$ cat src/rtl/alu_issue_if.sv
// rtl/alu_issue_if.sv - handshake and ALU bus bundle for alu_issue
//
// Purpose: groups the decode-side request, ALU drive/return and writeback
//          response signals of alu_issue into one bundle.
// Modports:
//   slave  - the issue block: takes in_*, result, out_ready; drives
//            in_ready, func, op_0, op_1, out_*.
//   master - the surrounding pipeline/ALU: the mirror image.

interface alu_issue_if;
  logic        in_valid;
  logic        in_ready;
  logic [31:0] in_instr;
  logic [31:0] in_rs_val;
  logic [31:0] in_rt_val;
  logic [5:0]  func;
  logic [31:0] op_0;
  logic [31:0] op_1;
  logic [31:0] result;
  logic        out_valid;
  logic        out_ready;
  logic [31:0] out_result;
  logic [4:0]  out_rd;
  logic        out_err;

  modport slave (
    input  in_valid, in_instr, in_rs_val, in_rt_val, result, out_ready,
    output in_ready, func, op_0, op_1, out_valid, out_result, out_rd, out_err
  );

  modport master (
    output in_valid, in_instr, in_rs_val, in_rt_val, result, out_ready,
    input  in_ready, func, op_0, op_1, out_valid, out_result, out_rd, out_err
  );
endinterface

$ cat src/rtl/alu_issue.sv
// rtl/alu_issue.sv - MIPS R-type ALU issue stage with multi-cycle mult/div hold
//
// Purpose: accepts one instruction at a time, decodes it to an ALU func code
//          and operands, holds them on the ALU for 1 cycle (or MULDIV_CYCLES
//          for mult/multu/div/divu), captures the ALU result and offers it to
//          writeback until consumed.
// Parameter: MULDIV_CYCLES (1..15) - ALU hold time for mult/div operations.
// Optional feature: define ALU_IMM_EN to decode addi/addiu/andi/ori/xori.
// Ports:
//   clk   - clock, rising edge
//   rst_n - asynchronous active-low reset
//   bus   - alu_issue_if.slave: in_* request, func/op_0/op_1/result ALU
//           drive, out_* writeback response

module alu_issue #(
  parameter int MULDIV_CYCLES = 4
) (
  input logic        clk,
  input logic        rst_n,
  alu_issue_if.slave bus
);

  typedef enum logic [1:0] {IDLE, EXEC, WAIT, DONE} state_t;

  localparam logic [3:0] LP_CNT_LOAD = 4'(MULDIV_CYCLES - 1);

  state_t      r_state;
  state_t      w_state_nxt;
  logic [3:0]  r_cnt;
  logic [5:0]  r_func;
  logic [31:0] r_op_0;
  logic [31:0] r_op_1;
  logic [31:0] r_result;
  logic [4:0]  r_rd;
  logic        r_err;
  logic        r_muldiv;

  logic [5:0]  w_opcode;
  logic [5:0]  w_funct;
  logic        w_legal;
  logic        w_muldiv;
  logic [5:0]  w_func;
  logic [31:0] w_op_0;
  logic [31:0] w_op_1;
  logic [4:0]  w_rd;
  logic        w_accept;
  logic        w_capture;
  logic        w_unused_bits;

  assign w_opcode      = bus.in_instr[31:26];
  assign w_funct       = bus.in_instr[5:0];
  assign w_unused_bits = ^bus.in_instr[25:16];

  always_comb begin
    w_legal  = 1'b0;
    w_muldiv = 1'b0;
    w_func   = 6'h00;
    w_op_0   = bus.in_rs_val;
    w_op_1   = bus.in_rt_val;
    w_rd     = bus.in_instr[15:11];
    if (w_opcode == 6'h00) begin
      w_legal = 1'b1;
      case (w_funct)
        6'h20: w_func = 6'h00;
        6'h21: w_func = 6'h01;
        6'h22: w_func = 6'h02;
        6'h23: w_func = 6'h03;
        6'h18: begin w_func = 6'h04; w_muldiv = 1'b1; end
        6'h19: begin w_func = 6'h05; w_muldiv = 1'b1; end
        6'h1A: begin w_func = 6'h06; w_muldiv = 1'b1; end
        6'h1B: begin w_func = 6'h07; w_muldiv = 1'b1; end
        6'h24: w_func = 6'h08;
        6'h25: w_func = 6'h09;
        6'h26: w_func = 6'h10;
        6'h27: w_func = 6'h11;
        // Shifts: the shifted value is rt, the amount is the shamt field.
        6'h00: begin w_func = 6'h12; w_op_0 = bus.in_rt_val; w_op_1 = {27'd0, bus.in_instr[10:6]}; end
        6'h03: begin w_func = 6'h13; w_op_0 = bus.in_rt_val; w_op_1 = {27'd0, bus.in_instr[10:6]}; end
        6'h02: begin w_func = 6'h14; w_op_0 = bus.in_rt_val; w_op_1 = {27'd0, bus.in_instr[10:6]}; end
        default: w_legal = 1'b0;
      endcase
    end
`ifdef ALU_IMM_EN
    else begin
      w_legal = 1'b1;
      w_rd    = bus.in_instr[20:16];
      case (w_opcode)
        6'h08: begin w_func = 6'h00; w_op_1 = {{16{bus.in_instr[15]}}, bus.in_instr[15:0]}; end
        6'h09: begin w_func = 6'h01; w_op_1 = {{16{bus.in_instr[15]}}, bus.in_instr[15:0]}; end
        6'h0C: begin w_func = 6'h08; w_op_1 = {16'd0, bus.in_instr[15:0]}; end
        6'h0D: begin w_func = 6'h09; w_op_1 = {16'd0, bus.in_instr[15:0]}; end
        6'h0E: begin w_func = 6'h10; w_op_1 = {16'd0, bus.in_instr[15:0]}; end
        default: w_legal = 1'b0;
      endcase
    end
`endif
  end

  assign w_accept = (r_state == IDLE) && bus.in_valid;

  always_ff @(posedge clk or negedge rst_n) begin
    if (!rst_n) r_state <= IDLE;
    else        r_state <= w_state_nxt;
  end

  always_comb begin
    w_state_nxt = r_state;
    w_capture   = 1'b0;
    case (r_state)
      IDLE: if (bus.in_valid) w_state_nxt = w_legal ? EXEC : DONE;
      EXEC: begin
        if (r_muldiv && (r_cnt != 4'd0)) begin
          w_state_nxt = WAIT;
        end else begin
          w_capture   = 1'b1;
          w_state_nxt = DONE;
        end
      end
      // The counter reaches zero on the edge that leaves WAIT.
      WAIT: begin
        if (r_cnt <= 4'd1) begin
          w_capture   = 1'b1;
          w_state_nxt = DONE;
        end
      end
      DONE: if (bus.out_ready) w_state_nxt = IDLE;
      default: w_state_nxt = IDLE;
    endcase
  end

  always_ff @(posedge clk or negedge rst_n) begin
    if (!rst_n) begin
      r_cnt    <= 4'd0;
      r_func   <= 6'd0;
      r_op_0   <= 32'd0;
      r_op_1   <= 32'd0;
      r_result <= 32'd0;
      r_rd     <= 5'd0;
      r_err    <= 1'b0;
      r_muldiv <= 1'b0;
    end else begin
      if (w_accept) begin
        // Illegal instructions skip the ALU entirely, so nothing is driven.
        r_func   <= w_legal ? w_func : 6'd0;
        r_op_0   <= w_legal ? w_op_0 : 32'd0;
        r_op_1   <= w_legal ? w_op_1 : 32'd0;
        r_rd     <= w_legal ? w_rd : 5'd0;
        r_muldiv <= w_legal && w_muldiv;
        r_cnt    <= (w_legal && w_muldiv) ? LP_CNT_LOAD : 4'd0;
        r_result <= 32'd0;
        r_err    <= !w_legal;
      end else if ((r_state == WAIT) && (r_cnt != 4'd0)) begin
        r_cnt <= r_cnt - 4'd1;
      end
      if (w_capture) begin
        r_result <= bus.result;
        r_func   <= 6'd0;
        r_op_0   <= 32'd0;
        r_op_1   <= 32'd0;
      end
    end
  end

  assign bus.in_ready   = (r_state == IDLE);
  assign bus.out_valid  = (r_state == DONE);
  assign bus.func       = r_func;
  assign bus.op_0       = r_op_0;
  assign bus.op_1       = r_op_1;
  assign bus.out_result = r_result;
  assign bus.out_rd     = r_rd;
  assign bus.out_err    = r_err;

endmodule
$ cat src/flat_wrapper.sv
// flat-port wrapper written by rule: the top's interface ports become plain ports
module alu_issue_flat 
#(
  parameter int MULDIV_CYCLES = 4
)
  (clk, rst_n, bus_in_valid, bus_in_instr, bus_in_rs_val, bus_in_rt_val, bus_result, bus_out_ready, bus_in_ready, bus_func, bus_op_0, bus_op_1, bus_out_valid, bus_out_result, bus_out_rd, bus_out_err);
  alu_issue_if bus_i ();
  input logic clk;
  input logic rst_n;
  input wire logic [$bits(bus_i.in_valid)-1:0] bus_in_valid;
  input wire logic [$bits(bus_i.in_instr)-1:0] bus_in_instr;
  input wire logic [$bits(bus_i.in_rs_val)-1:0] bus_in_rs_val;
  input wire logic [$bits(bus_i.in_rt_val)-1:0] bus_in_rt_val;
  input wire logic [$bits(bus_i.result)-1:0] bus_result;
  input wire logic [$bits(bus_i.out_ready)-1:0] bus_out_ready;
  output wire logic [$bits(bus_i.in_ready)-1:0] bus_in_ready;
  output wire logic [$bits(bus_i.func)-1:0] bus_func;
  output wire logic [$bits(bus_i.op_0)-1:0] bus_op_0;
  output wire logic [$bits(bus_i.op_1)-1:0] bus_op_1;
  output wire logic [$bits(bus_i.out_valid)-1:0] bus_out_valid;
  output wire logic [$bits(bus_i.out_result)-1:0] bus_out_result;
  output wire logic [$bits(bus_i.out_rd)-1:0] bus_out_rd;
  output wire logic [$bits(bus_i.out_err)-1:0] bus_out_err;
  assign bus_i.in_valid = bus_in_valid;
  assign bus_i.in_instr = bus_in_instr;
  assign bus_i.in_rs_val = bus_in_rs_val;
  assign bus_i.in_rt_val = bus_in_rt_val;
  assign bus_i.result = bus_result;
  assign bus_i.out_ready = bus_out_ready;
  assign bus_in_ready = bus_i.in_ready;
  assign bus_func = bus_i.func;
  assign bus_op_0 = bus_i.op_0;
  assign bus_op_1 = bus_i.op_1;
  assign bus_out_valid = bus_i.out_valid;
  assign bus_out_result = bus_i.out_result;
  assign bus_out_rd = bus_i.out_rd;
  assign bus_out_err = bus_i.out_err;
  alu_issue #(.MULDIV_CYCLES(MULDIV_CYCLES)) u_core (.clk(clk), .rst_n(rst_n), .bus(bus_i));
endmodule
$ cat config.mk
export PLATFORM = ihp-sg13g2
export DESIGN_NAME = alu_issue_flat
export DESIGN_NICKNAME = d
export VERILOG_FILES = /design/src/rtl/alu_issue_if.sv /design/src/rtl/alu_issue.sv /design/src/flat_wrapper.sv
export SDC_FILE = /design/constraint.sdc
export NUM_CORES = 1
export LEC_CHECK = 0
export ABC_AREA = 0
export BUFFER_PORTS_ARGS = -buffer_cell sg13g2_buf_2
export CAP_MARGIN = 20
export CORE_ASPECT_RATIO = 2
export CORE_MARGIN = 22
export CORE_UTILIZATION = 49
export CTS_CLUSTER_SIZE = 8
export DETAILED_ROUTE_END_ITERATION = 16
export GPL_TIMING_DRIVEN = 0
export PLACE_DENSITY = 0.82
export SYNTH_ARGS = -nofsm -noshare
export SYNTH_HDL_FRONTEND = slang
export SYNTH_SLANG_ARGS = --single-unit
$ cat constraint.sdc
create_clock -name clk -period 1.65 [get_ports clk]
set_input_delay 0.2475 -clock clk [delete_from_list [all_inputs] [get_ports clk]]
set_output_delay 0.2475 -clock clk [all_outputs]
set_load 0.03 [all_outputs]
$ cat ihp-sg13g2_excerpts/config.mk
# Some lines of ihp-sg13g2/config.mk
# The design's config.mk overrides what is set with ?=.
export DONT_USE_CELLS += \
sg13g2_lgcp_1 \
sg13g2_sighold \
sg13g2_slgcp_1 \
sg13g2_dfrbp_2
export IO_PLACER_V ?= Metal2
export IO_PLACER_H ?= Metal3
export CORE_MARGIN ?= 17.5
export PLACE_DENSITY ?= 0.65
export MIN_ROUTING_LAYER    ?= Metal2
export MAX_ROUTING_LAYER    ?= Metal5
$ cat ihp-sg13g2_excerpts/tech.lef
# Some lines of ihp-sg13g2/lef/sg13g2_tech.lef
LAYER Metal1
  TYPE ROUTING ;
  DIRECTION HORIZONTAL ;
  PITCH 0.42 ;
  WIDTH 0.16 ;
END Metal1
LAYER Metal2
  TYPE ROUTING ;
  DIRECTION VERTICAL ;
  PITCH 0.48 ;
  WIDTH 0.20 ;
END Metal2
LAYER Metal3
  TYPE ROUTING ;
  DIRECTION HORIZONTAL ;
  PITCH 0.42 ;
  WIDTH 0.20 ;
END Metal3
LAYER Metal4
  TYPE ROUTING ;
  DIRECTION VERTICAL ;
  PITCH 0.48 ;
  WIDTH 0.20 ;
END Metal4
LAYER Metal5
  TYPE ROUTING ;
  DIRECTION HORIZONTAL ;
  PITCH 0.42 ;
  WIDTH 0.20 ;
END Metal5
# Some lines of ihp-sg13g2/lef/sg13g2_stdcell.lef
SITE CoreSite
  CLASS CORE ;
  SIZE 0.48 BY 3.78 ;
END CoreSite
$ cat ihp-sg13g2_excerpts/setRC.tcl
# Some lines of ihp-sg13g2/setRC.tcl
# Resistance in kohm and capacitance in pF, per um of wire. Final timing uses extracted values instead.
set_layer_rc -layer Metal2 -resistance 2.53519E-03 -capacitance 1.69121E-04
set_layer_rc -layer Metal3 -resistance 1.54329E-03 -capacitance 1.82832E-04
set_layer_rc -layer Metal4 -resistance 6.31424E-04 -capacitance 1.66454E-04
set_layer_rc -layer Metal5 -resistance 6.84051E-04 -capacitance 8.57431E-05
set_wire_rc -signal -resistance 2.07259E-03 -capacitance 1.73072E-04
set_wire_rc -clock -resistance 2.48603E-03 -capacitance 1.44812E-04
$ cat ihp-sg13g2_excerpts/cells.lib
/* Excerpt of the cell library that the flow read, with its values unchanged. It holds, for a
   selection of cell families, the type with the most instances after synthesis of the first run. It
   also covers part of the worst setup path after layout of the first run. Some of that path's arcs
   have their delay table, with only the index points near the path's slews and loads. Where several
   tables fit an arc's edges, the slowest sets its delay; tables that set no delay on this path are
   left out. Everything else is left out. */
/* ihp-sg13g2/lib/sg13g2_stdcell_typ_1p20V_25C.lib */
library (sg13g2_stdcell_typ_1p20V_25C) {
  delay_model : table_lookup;
  capacitive_load_unit (1,pf);
  leakage_power_unit : "1pW";
  time_unit : "1ns";
  voltage_unit : "1V";
  nom_temperature : 25;
  nom_voltage : 1.2;
  operating_conditions (sg13g2_stdcell_typ_1p20V_25C) {
    process : 1;
    temperature : 25;
    voltage : 1.2;
  }
  lu_table_template (TIMING_DELAY_7x7ds1) {
    variable_1 : input_net_transition;
    variable_2 : total_output_net_capacitance;
  }
  cell (sg13g2_a22oi_1) {
    area : 10.8486;
    cell_leakage_power : 138.865;
    pin (Y) {
      direction : "output";
      function : "!((A1*A2)+(B1*B2))";
      timing () {
        related_pin : "B1";
        timing_sense : negative_unate;
        timing_type : combinational;
        when : "(A1 * !A2)";
        cell_rise (TIMING_DELAY_7x7ds1) {
          index_1 ("0.0966, 0.174");
          index_2 ("0.001, 0.0234");
          values ( \
            "0.0875936, 0.225227", \
            "0.108453, 0.259634" \
          );
        }
      }
    }
    pin (A1) {
      direction : "input";
      capacitance : 0.00310361;
    }
    pin (A2) {
      direction : "input";
      capacitance : 0.00309569;
    }
    pin (B1) {
      direction : "input";
      capacitance : 0.00303787;
    }
    pin (B2) {
      direction : "input";
      capacitance : 0.00301539;
    }
  }
  cell (sg13g2_buf_1) {
    area : 7.2576;
    pin (X) {
      direction : "output";
      function : "A";
      timing () {
        related_pin : "A";
        timing_sense : positive_unate;
        timing_type : combinational;
        cell_fall (TIMING_DELAY_7x7ds1) {
          index_1 ("0.0186, 0.0966, 0.174");
          index_2 ("0.001, 0.0234, 0.039, 0.0648, 0.108");
          values ( \
            "0.0526983, 0.107891, 0.142774, 0.200168, 0.296146", \
            "0.0854813, 0.142136, 0.177085, 0.234525, 0.330515", \
            "0.105421, 0.163464, 0.198522, 0.256115, 0.352066" \
          );
        }
      }
    }
    pin (A) {
      direction : "input";
      capacitance : 0.00226339;
    }
  }
  cell (sg13g2_dfrbpq_1) {
    area : 48.9888;
    cell_leakage_power : 510.516;
    pin (Q) {
      direction : "output";
      function : "IQ";
    }
    pin (CLK) {
      direction : "input";
      capacitance : 0.00276968;
    }
    pin (D) {
      direction : "input";
      capacitance : 0.00141962;
    }
    pin (RESET_B) {
      direction : "input";
      capacitance : 0.00508666;
    }
    ff (IQ,IQN) {
      clear : "RESET_B'";
      clocked_on : "CLK";
      next_state : "D";
    }
  }
  cell (sg13g2_inv_1) {
    area : 5.4432;
    cell_leakage_power : 63.0032;
    pin (Y) {
      direction : "output";
      function : "!(A)";
    }
    pin (A) {
      direction : "input";
      capacitance : 0.00286745;
    }
  }
  cell (sg13g2_nand2_1) {
    area : 7.2576;
    pin (Y) {
      direction : "output";
      function : "!(A*B)";
      timing () {
        related_pin : "B";
        timing_sense : negative_unate;
        timing_type : combinational;
        cell_fall (TIMING_DELAY_7x7ds1) {
          index_1 ("0.0966, 0.174");
          index_2 ("0.001, 0.0234, 0.039");
          values ( \
            "0.0596944, 0.16506, 0.229528", \
            "0.0739712, 0.196359, 0.264002" \
          );
        }
      }
    }
    pin (A) {
      direction : "input";
      capacitance : 0.00288593;
    }
    pin (B) {
      direction : "input";
      capacitance : 0.00297812;
    }
  }
  cell (sg13g2_nor2b_1) {
    area : 9.072;
    pin (Y) {
      direction : "output";
      function : "!(A+!B_N)";
      timing () {
        related_pin : "B_N";
        timing_sense : positive_unate;
        timing_type : combinational;
        cell_rise (TIMING_DELAY_7x7ds1) {
          index_1 ("0.0966, 0.174");
          index_2 ("0.001, 0.0234");
          values ( \
            "0.105429, 0.236985", \
            "0.126989, 0.258726" \
          );
        }
      }
    }
    pin (A) {
      direction : "input";
      capacitance : 0.00292348;
    }
    pin (B_N) {
      direction : "input";
      capacitance : 0.00226593;
    }
  }
}
# [The excerpt's cells in the synthesized netlist of the first run]
[synth_cell_usage] cell_type="dfrbpq_1" n=114 total_area_um2=5584.7
[synth_cell_usage] cell_type="a22oi_1" n=70 total_area_um2=759.4
[synth_cell_usage] cell_type="inv_1" n=69 total_area_um2=375.6
[synth_cell_usage] cell_type="buf_1" n=31 total_area_um2=225.0
[synth_cell_usage] cell_type="nand2_1" n=13 total_area_um2=94.3
[synth_cell_usage] cell_type="nor2b_1" n=4 total_area_um2=36.3
[synth_cell_usage] cell_type="other types (22)" n=221 total_area_um2=2306.1
[synth_cell_usage] cell_type="all cells" n=522 total_area_um2=9381.4

# [Slew, load and delay along the final worst setup path of the first run]
# With extracted wires. A load is pins plus wire; the timer also models wire resistance, so a delay can differ from the table's value at that load.
[layout_launch] path_type="register -> register" launch_clk_at_ns=0.3654
[layout_path_arcs] cell_type="dfrbpq_1" pins="CLK->Q" edge_in_out="rise->rise" wire_delay_in_ns=0.0000 in_slew_ns=0.0242 output_load_pF=0.0250 arc_delay_ns=0.2286
[layout_path_arcs] cell_type="nor2b_1" pins="B_N->Y" edge_in_out="rise->rise" wire_delay_in_ns=0.0002 in_slew_ns=0.1074 output_load_pF=0.0139 arc_delay_ns=0.1841
[layout_path_arcs] cell_type="nand2_1" pins="B->Y" edge_in_out="rise->fall" wire_delay_in_ns=0.0001 in_slew_ns=0.1352 output_load_pF=0.0084 arc_delay_ns=0.1044
[layout_path_arcs] cell_type="and3_1" pins="C->X" edge_in_out="fall->fall" wire_delay_in_ns=0.0001 in_slew_ns=0.0866 output_load_pF=0.0032 arc_delay_ns=0.1085
[layout_path_arcs] cell_type="buf_1" pins="A->X" edge_in_out="fall->fall" wire_delay_in_ns=0.0000 in_slew_ns=0.0239 output_load_pF=0.0190 arc_delay_ns=0.0992
[layout_path_arcs] cell_type="buf_1" pins="A->X" edge_in_out="fall->fall" wire_delay_in_ns=0.0001 in_slew_ns=0.0668 output_load_pF=0.0466 arc_delay_ns=0.1802
[layout_path_arcs] cell_type="buf_1" pins="A->X" edge_in_out="fall->fall" wire_delay_in_ns=0.0015 in_slew_ns=0.1490 output_load_pF=0.0170 arc_delay_ns=0.1400
[layout_path_arcs] cell_type="buf_1" pins="A->X" edge_in_out="fall->fall" wire_delay_in_ns=0.0002 in_slew_ns=0.0632 output_load_pF=0.0384 arc_delay_ns=0.1606
[layout_path_arcs] cell_type="a22oi_1" pins="B1->Y" edge_in_out="fall->rise" wire_delay_in_ns=0.0004 in_slew_ns=0.1239 output_load_pF=0.0064 arc_delay_ns=0.1292
[layout_path_arcs] cell_type="inv_1" pins="A->Y" edge_in_out="rise->fall" wire_delay_in_ns=0.0001 in_slew_ns=0.1041 output_load_pF=0.0064 arc_delay_ns=0.0601
[layout_path_end] t_arrival_ns=1.7630 t_required_ns=1.8964 path_slack_ns=0.1334

==> results.sh, run 1 <==
export IMPL_setup_viol=0
export IMPL_wl_metal4_um=1980
export IMPL_clock_sinks=114
export IMPL_track_usage=0.125
export IMPL_post_route_util=0.717
export IMPL_route_metal3_wl_um=13700
export IMPL_ys_top_cells_by_count="dfrbpq_1 (114), a22oi_1 (70), inv_1 (69)"
export IMPL_grt_first_pass_wirelength_um=45000
export IMPL_portBuffers=228
export IMPL_grt_max_degree=17
export IMPL_cts_buffer_depth=3
export IMPL_first_pass_iters=4
export IMPL_synth_most_common_cell="dfrbpq_1"
export IMPL_slew_headroom=0.877
export IMPL_worst_slack_ns=0.133
export IMPL_cts_buffers_inserted=49
export IMPL_violations="fanout limit"
export IMPL_cts_tree="built"
export IMPL_clk_pin_slew_ns=0.02
export IMPL_yosysTopAreaCell="dfrbpq_1"
export IMPL_rr_startpoint="u_core.r_state[1]"
export IMPL_grt_overflow=0
export IMPL_io_pin_count=242
export IMPL_vias=5582
export IMPL_wirelength_um=31300
export IMPL_rows=51
export IMPL_taps=0
export IMPL_path_max_fanout=8
export IMPL_ir_drop_mv=10.8
export IMPL_seq_area_frac_synth=0.595
export IMPL_arrival_ns=1.76
export IMPL_drv_fanout=1
export IMPL_cp_required_ns=1.90
export IMPL_fin_nets=993
export IMPL_yosys_most_used_dff="dfrbpq_1"
export IMPL_power_density_mw_per_mm2=817
export IMPL_core_sq_mm=0.0188
export IMPL_grt_pass1_vias=5616
export IMPL_initial_core_util=0.500
export IMPL_worst_pin_slew_ns=0.307
export IMPL_finalCritPeriodShare=0.919
export IMPL_drt_wirelength_per_cell_um=35.8
export IMPL_fin_crit_ns=1.52
export IMPL_reg2reg_slack_ns=0.13
export IMPL_ant_nets=0
export IMPL_hold_viol_final=0
export IMPL_status="finished, violations left"
export IMPL_place_worst_setup_slack_ns=-0.162
export IMPL_clock_latency_ns=0.37
export IMPL_holdBufCountCts=0
export IMPL_min_path_type="in2reg"
export IMPL_synthesis_instances=522
export IMPL_cts_htree_levels=5
export IMPL_hold_end="u_core.r_state[1]"
export IMPL_drv_cap=0
export IMPL_critPathLaunchType="flip-flop"
export IMPL_dp_hpwl_um=24300
export IMPL_fill_cells=817
export IMPL_synthToLayoutAreaGrowth_pct=43.6
export IMPL_antenna_found_initial=0
export IMPL_fin_area_sq_mm=0.0135
export IMPL_die_area_sq_mm=0.0340
export IMPL_die_w_um=142
export IMPL_vias_per_cell=6.39
export IMPL_clockRootBuffer="buf_8"
export IMPL_drt_initial_drc_count=424
export IMPL_leakage_uw=0.450
export IMPL_synth_net_count=654
export IMPL_rr_worst_depth=9
export IMPL_die_y_um=240
export IMPL_skew_ns=0.00754
export IMPL_slew_viol_final=0
export IMPL_metal2Wirelength_um=15600
export IMPL_critPathKind="reg2reg"
export IMPL_gp_congestion=0.622
export IMPL_hold_start="bus_out_ready"
export IMPL_ys_types=28
export IMPL_placed_area_sq_mm=0.0119
export IMPL_route_detailed_drc=0
export IMPL_rsz0062_at_grt="no"
export IMPL_yosysTopAreaCellShare=0.595
export IMPL_top_layer="Metal5"
export IMPL_reg2reg_to="u_core.bus.out_result[28]"
export IMPL_yosys_top_cells_area="dfrbpq_1 (60%), a22oi_1 (8.1%), a21o_1 (5.4%), o21ai_1 (4.4%), inv_1 (4.0%)"
export IMPL_max_freq_mhz=659
export IMPL_worstHoldPathCells=2
export IMPL_layout_drive_gt1_share=0.353
export IMPL_num_antenna_cells=0
export IMPL_yosysWarnings=1
export IMPL_syn_area_sq_mm=0.00938
export IMPL_synth_seq_cells=114
export IMPL_end_kind="flip-flop"
export IMPL_syn_area_per_cell_sq_um=18.0
-- kinds of logic (layout without fill, tap and decap cells) --
kind of cell              after synthesis  in the layout  synth area share
xor gates and xnor gates                1              1           0.00155
and+or+nand+nor                        89             89            0.0861
buffers and inverters                 115            466            0.0859
other                                   1              1          0.000774
AOI/OAI and AO/OA                     202            202             0.230
DFF                                   114            114             0.595
-- worst max-delay path, stage by stage (launching register included) --
cell      delay, ns
dfrbpq_1       0.23
nor2b_1        0.18
nand2_1        0.10
and3_1         0.11
buf_1          0.10
buf_1          0.18
buf_1          0.14
buf_1          0.16
a22oi_1        0.13
inv_1          0.06
-- what timing repair did --
item / in CTS / in global routing
endpoints found under the setup margin: 0 / 13
gates resized for setup: 0 / 1
setup buffers: 0 / 2
-- sequential cells by signal (all words and copies together) (netlist names) --
| name | cells |
|---|---|
| u_core.bus.func | 5 |
| u_core.bus.op_0 | 32 |
| u_core.bus.op_1 | 32 |
| u_core.bus.out_err | 1 |
| u_core.bus.out_rd | 5 |
| u_core.bus.out_result | 32 |
| u_core.r_cnt | 4 |
| u_core.r_muldiv | 1 |
| u_core.r_state | 2 |
-- cell type report --
class | count | area, sq um | area share
Sequential cell | 114 | 5580 | 0.415
Multi-Input combinational cell | 292 | 2990 | 0.222
Timing Repair Buffer | 288 | 2510 | 0.186
Clock buffer | 49 | 1500 | 0.112
Buffer | 46 | 430 | 0.0319
Inverter | 69 | 376 | 0.0279
Clock inverter | 14 | 76.2 | 0.00566
Tie cell | 1 | 7.26 | 0.000539
-- layout by cell type (no fill, tap or decap), types with 4 or more instances in the layout --
| master | n |
|---|---|
| buf_2 | 239 |
| buf_1 | 89 |
| a21o_1 | 40 |
| nand4_1 | 4 |
| nor2_1 | 8 |
| nor3_1 | 5 |
| and2_1 | 4 |
| nand2_1 | 13 |
| buf_8 | 37 |
| buf_16 | 16 |
| nor2b_1 | 4 |
| a21oi_2 | 10 |
| nand3_1 | 39 |
| inv_1 | 83 |
| a22oi_1 | 70 |
| a21oi_1 | 35 |
| dfrbpq_1 | 114 |
| o21ai_1 | 46 |
-- power breakdown --
part | internal [uW] | switching (uW) | total (uW)
Clock | 2890 | 1160 | 4050
Combinational | 742 | 1650 | 2390
Sequential | 4390 | 167 | 4560
Total | 8030 | 2970 | 11000
-- per-stage QoR --
step                hold slack (ns)  TNS, ns  std cells  power, uW
floorplan                     0.267        0        522       5810
global placement              0.276   -20.18        750       6610
detailed placement            0.288    -3.54        808       6880
CTS                          0.0452        0        871      11000
global route                 0.0309        0        873      11400
finish                       0.0569        0        873      11000
-- layer usage --
metal / up-vias / track usage
Metal2: 2665 / 0.326
Metal4: 4 / 0.00568
Metal3: 298 / 0.183
Metal5: - / 0
Metal1: 2615 / -
-- worst max path at each step --
| stage | from | endpoint | slack (ns) | cells after the start |
|---|---|---|---|---|
| 2_1_floorplan | bus_in_instr[28] | u_core.bus.op_0[10] | 0.41 | 8 |
| 3_5_place_dp | bus_in_instr[3] | u_core.bus.op_0[10] | -0.16 | 11 |
| 3_3_place_gp | rst_n | u_core.bus.out_result[4] | -0.22 | 1 |
| 5_1_grt | bus_in_instr[3] | u_core.bus.op_0[10] | 0.04 | 11 |
| 6_report | u_core.r_state[1] | u_core.bus.out_result[28] | 0.13 | 9 |
| 4_1_cts | u_core.r_cnt[1] | u_core.bus.op_0[6] | 0.10 | 8 |
Power figures use the tool's default switching activity.
==> run 2, diff against run 1 <==
--- a/config.mk
+++ b/config.mk
@@ -8,13 +8,13 @@
 export ABC_AREA = 0
 export BUFFER_PORTS_ARGS = -buffer_cell sg13g2_buf_2
 export CAP_MARGIN = 20
-export CORE_ASPECT_RATIO = 2
+export CORE_ASPECT_RATIO = 1.1
 export CORE_MARGIN = 22
 export CORE_UTILIZATION = 49
-export CTS_CLUSTER_SIZE = 8
+export CTS_CLUSTER_SIZE = 4
 export DETAILED_ROUTE_END_ITERATION = 16
 export GPL_TIMING_DRIVEN = 0
-export PLACE_DENSITY = 0.82
+export PLACE_DENSITY_LB_ADDON = 0.3
 export SYNTH_ARGS = -nofsm -noshare
 export SYNTH_HDL_FRONTEND = slang
 export SYNTH_SLANG_ARGS = --single-unit
==> run 2 against run 1 <==
Effect of this change:
- the run still ends with fanout limit unresolved
- design area about the same
- clock power decreased by 1%
- clock skew about the same
- sequential share of layout area about the same
- largest power group unchanged
==> results.sh, run 2 (same netlist as run 1, synthesis figures left out) <==
export IMPL_place_worst_setup_slack_ns=-0.291
export IMPL_max_freq_mhz=653
export IMPL_ant_nets=0
export IMPL_endpoint="u_core.bus.op_1[23]"
export IMPL_slew_headroom=0.896
export IMPL_drt_initial_drc_count=406
export IMPL_ir_drop_mv=11.0
export IMPL_arrival_ns=1.78
export IMPL_worst_slack_ns=0.118
export IMPL_die_y_um=189
export IMPL_final_cell_mix="buf_2 (242), dfrbpq_1 (114), buf_1 (85)"
export IMPL_cts_tree="built"
export IMPL_power_density_mw_per_mm2=808
export IMPL_top_layer="Metal5"
export IMPL_critPathKind="reg2reg"
export IMPL_drv_cap=0
export IMPL_vias=5324
export IMPL_clock_sinks=114
export IMPL_portBuffers=228
export IMPL_rr_worst_depth=9
export IMPL_setup_viol=0
export IMPL_fin_nets=992
export IMPL_drt_wirelength_per_cell_um=32.4
export IMPL_vias_per_cell=6.11
export IMPL_status="finished, violations left"
export IMPL_io_pin_count=242
export IMPL_path_delay_family="buffers and inverters"
export IMPL_clockRootBuffer="buf_8"
export IMPL_holdBufCountCts=0
export IMPL_metal2Wirelength_um=15600
export IMPL_grt_first_pass_wirelength_um=41100
export IMPL_clock_latency_ns=0.37
export IMPL_reg2reg_to="u_core.bus.op_1[23]"
export IMPL_initial_core_util=0.497
export IMPL_layout_drive_gt1_share=0.357
export IMPL_rr_startpoint="u_core.r_state[1]"
export IMPL_critPathLaunchType="flip-flop"
export IMPL_worst_pin_slew_ns=0.260
export IMPL_post_route_util=0.713
export IMPL_taps=0
export IMPL_drv_fanout=1
export IMPL_multi_input_comb_area_sq_mm=0.00299
export IMPL_route_detailed_drc=0
export IMPL_fin_area_sq_mm=0.0135
export IMPL_violations="fanout limit"
export IMPL_register_area_sq_mm=0.00558
export IMPL_finalSetupTns_ns=0
export IMPL_grt_max_degree=17
export IMPL_min_path_type="in2reg"
export IMPL_rows=38
export IMPL_reg2reg_slack_ns=0.12
export IMPL_fin_crit_ns=1.53
export IMPL_path_max_fanout=8
export IMPL_route_metal3_wl_um=11200
export IMPL_grt_pass1_vias=5421
export IMPL_gp_congestion=0.600
export IMPL_cp_slowest_cell="dfrbpq_1"
export IMPL_clk_pin_slew_ns=0.02
export IMPL_hold_viol_final=0
export IMPL_wirelength_um=28300
export IMPL_first_pass_iters=5
export IMPL_antenna_found_initial=0
export IMPL_slew_viol_final=0
export IMPL_path_buf_inv=5
export IMPL_num_antenna_cells=0
export IMPL_core_sq_mm=0.0189
export IMPL_cp_num_cells=9
export IMPL_synthToLayoutAreaGrowth_pct=43.5
export IMPL_fill_cells=879
export IMPL_rsz0062_at_grt="no"
export IMPL_startpoint="u_core.r_state[1]"
export IMPL_layout_commonest_cell="buf_2"
export IMPL_cp_required_ns=1.90
export IMPL_max_stage_delay_ns=0.22
export IMPL_fin_hold_ws_ns=0.0365
export IMPL_track_usage=0.113
export IMPL_placed_area_sq_mm=0.0119
export IMPL_die_w_um=176
export IMPL_cts_htree_levels=5
export IMPL_finalCritPeriodShare=0.928
export IMPL_dp_hpwl_um=22600
export IMPL_skew_ns=0.00794
export IMPL_grt_overflow=0
export IMPL_cts_buffer_depth=3
export IMPL_crit_chain="nor2b_1, nand2_1, and3_1, buf_1, buf_2, buf_1, buf_2, a22oi_1, inv_1"
export IMPL_end_kind="flip-flop"
export IMPL_leakage_uw=0.450
export IMPL_die_area_sq_mm=0.0333
export IMPL_cts_buffers_inserted=49
export IMPL_wl_metal4_um=1380
-- run 2: cell count changes in the layout (fill, tap and decap cells not counted), sizes merged --
cell  delta
buf      -1
-- run 2: worst register-to-register path, stage delays in order, from the launching register on --
cell	delay [ns]
dfrbpq_1	0.22
nor2b_1	0.20
nand2_1	0.10
and3_1	0.10
buf_1	0.12
buf_2	0.16
buf_1	0.16
buf_2	0.18
a22oi_1	0.12
inv_1	0.06
-- run 2: repair_timing --
action / CTS / global route
endpoints found under the setup margin: 16 / 25
gates resized for setup: 1 / 4
pin swaps: 1 / 0
setup buffers: 1 / 0
-- run 2: final cells by class --
type / instances / share of cell area
clock inverters: 14 / 0.00566
tie cells: 1 / 0.000539
repair buffers: 287 / 0.186
flip-flops and latches: 114 / 0.415
multi-input cells: 292 / 0.222
inverters: 69 / 0.0279
plain buffers: 46 / 0.0319
clock buffers: 49 / 0.112
-- run 2: power breakdown --
part	internal [uW]	total, uW	switching (uW)
Sequential	4390	4550	157
Combinational	750	2320	1570
Clock	2890	4010	1120
Total	8030	10900	2850
-- run 2: how the worst min path moves through the flow --
stage                             from            endpoint  slack [ns]  cells after the start
floorplan              u_core.r_cnt[3]     u_core.r_cnt[3]        0.27                      2
global placement    u_core.bus.func[4]  u_core.bus.func[4]        0.27                      2
detailed placement  u_core.bus.func[0]  u_core.bus.func[0]        0.28                      2
CTS                      bus_out_ready   u_core.r_state[1]        0.03                      2
global route             bus_out_ready   u_core.r_state[1]        0.01                      2
finish                   bus_out_ready   u_core.r_state[1]        0.04                      2
-- run 2: through the flow --
step | total power, uW | instances
floorplan | 5810 | 522
global placement | 6600 | 750
detailed placement | 6860 | 808
CTS | 10900 | 872
global route | 11300 | 872
finish | 10900 | 872
-- run 2: layer usage --
metal   global-route usage  up-vias
Metal1                   -     2607
Metal2               0.301     2531
Metal3               0.159      183
Metal4             0.00857        3
Metal5                   0        -
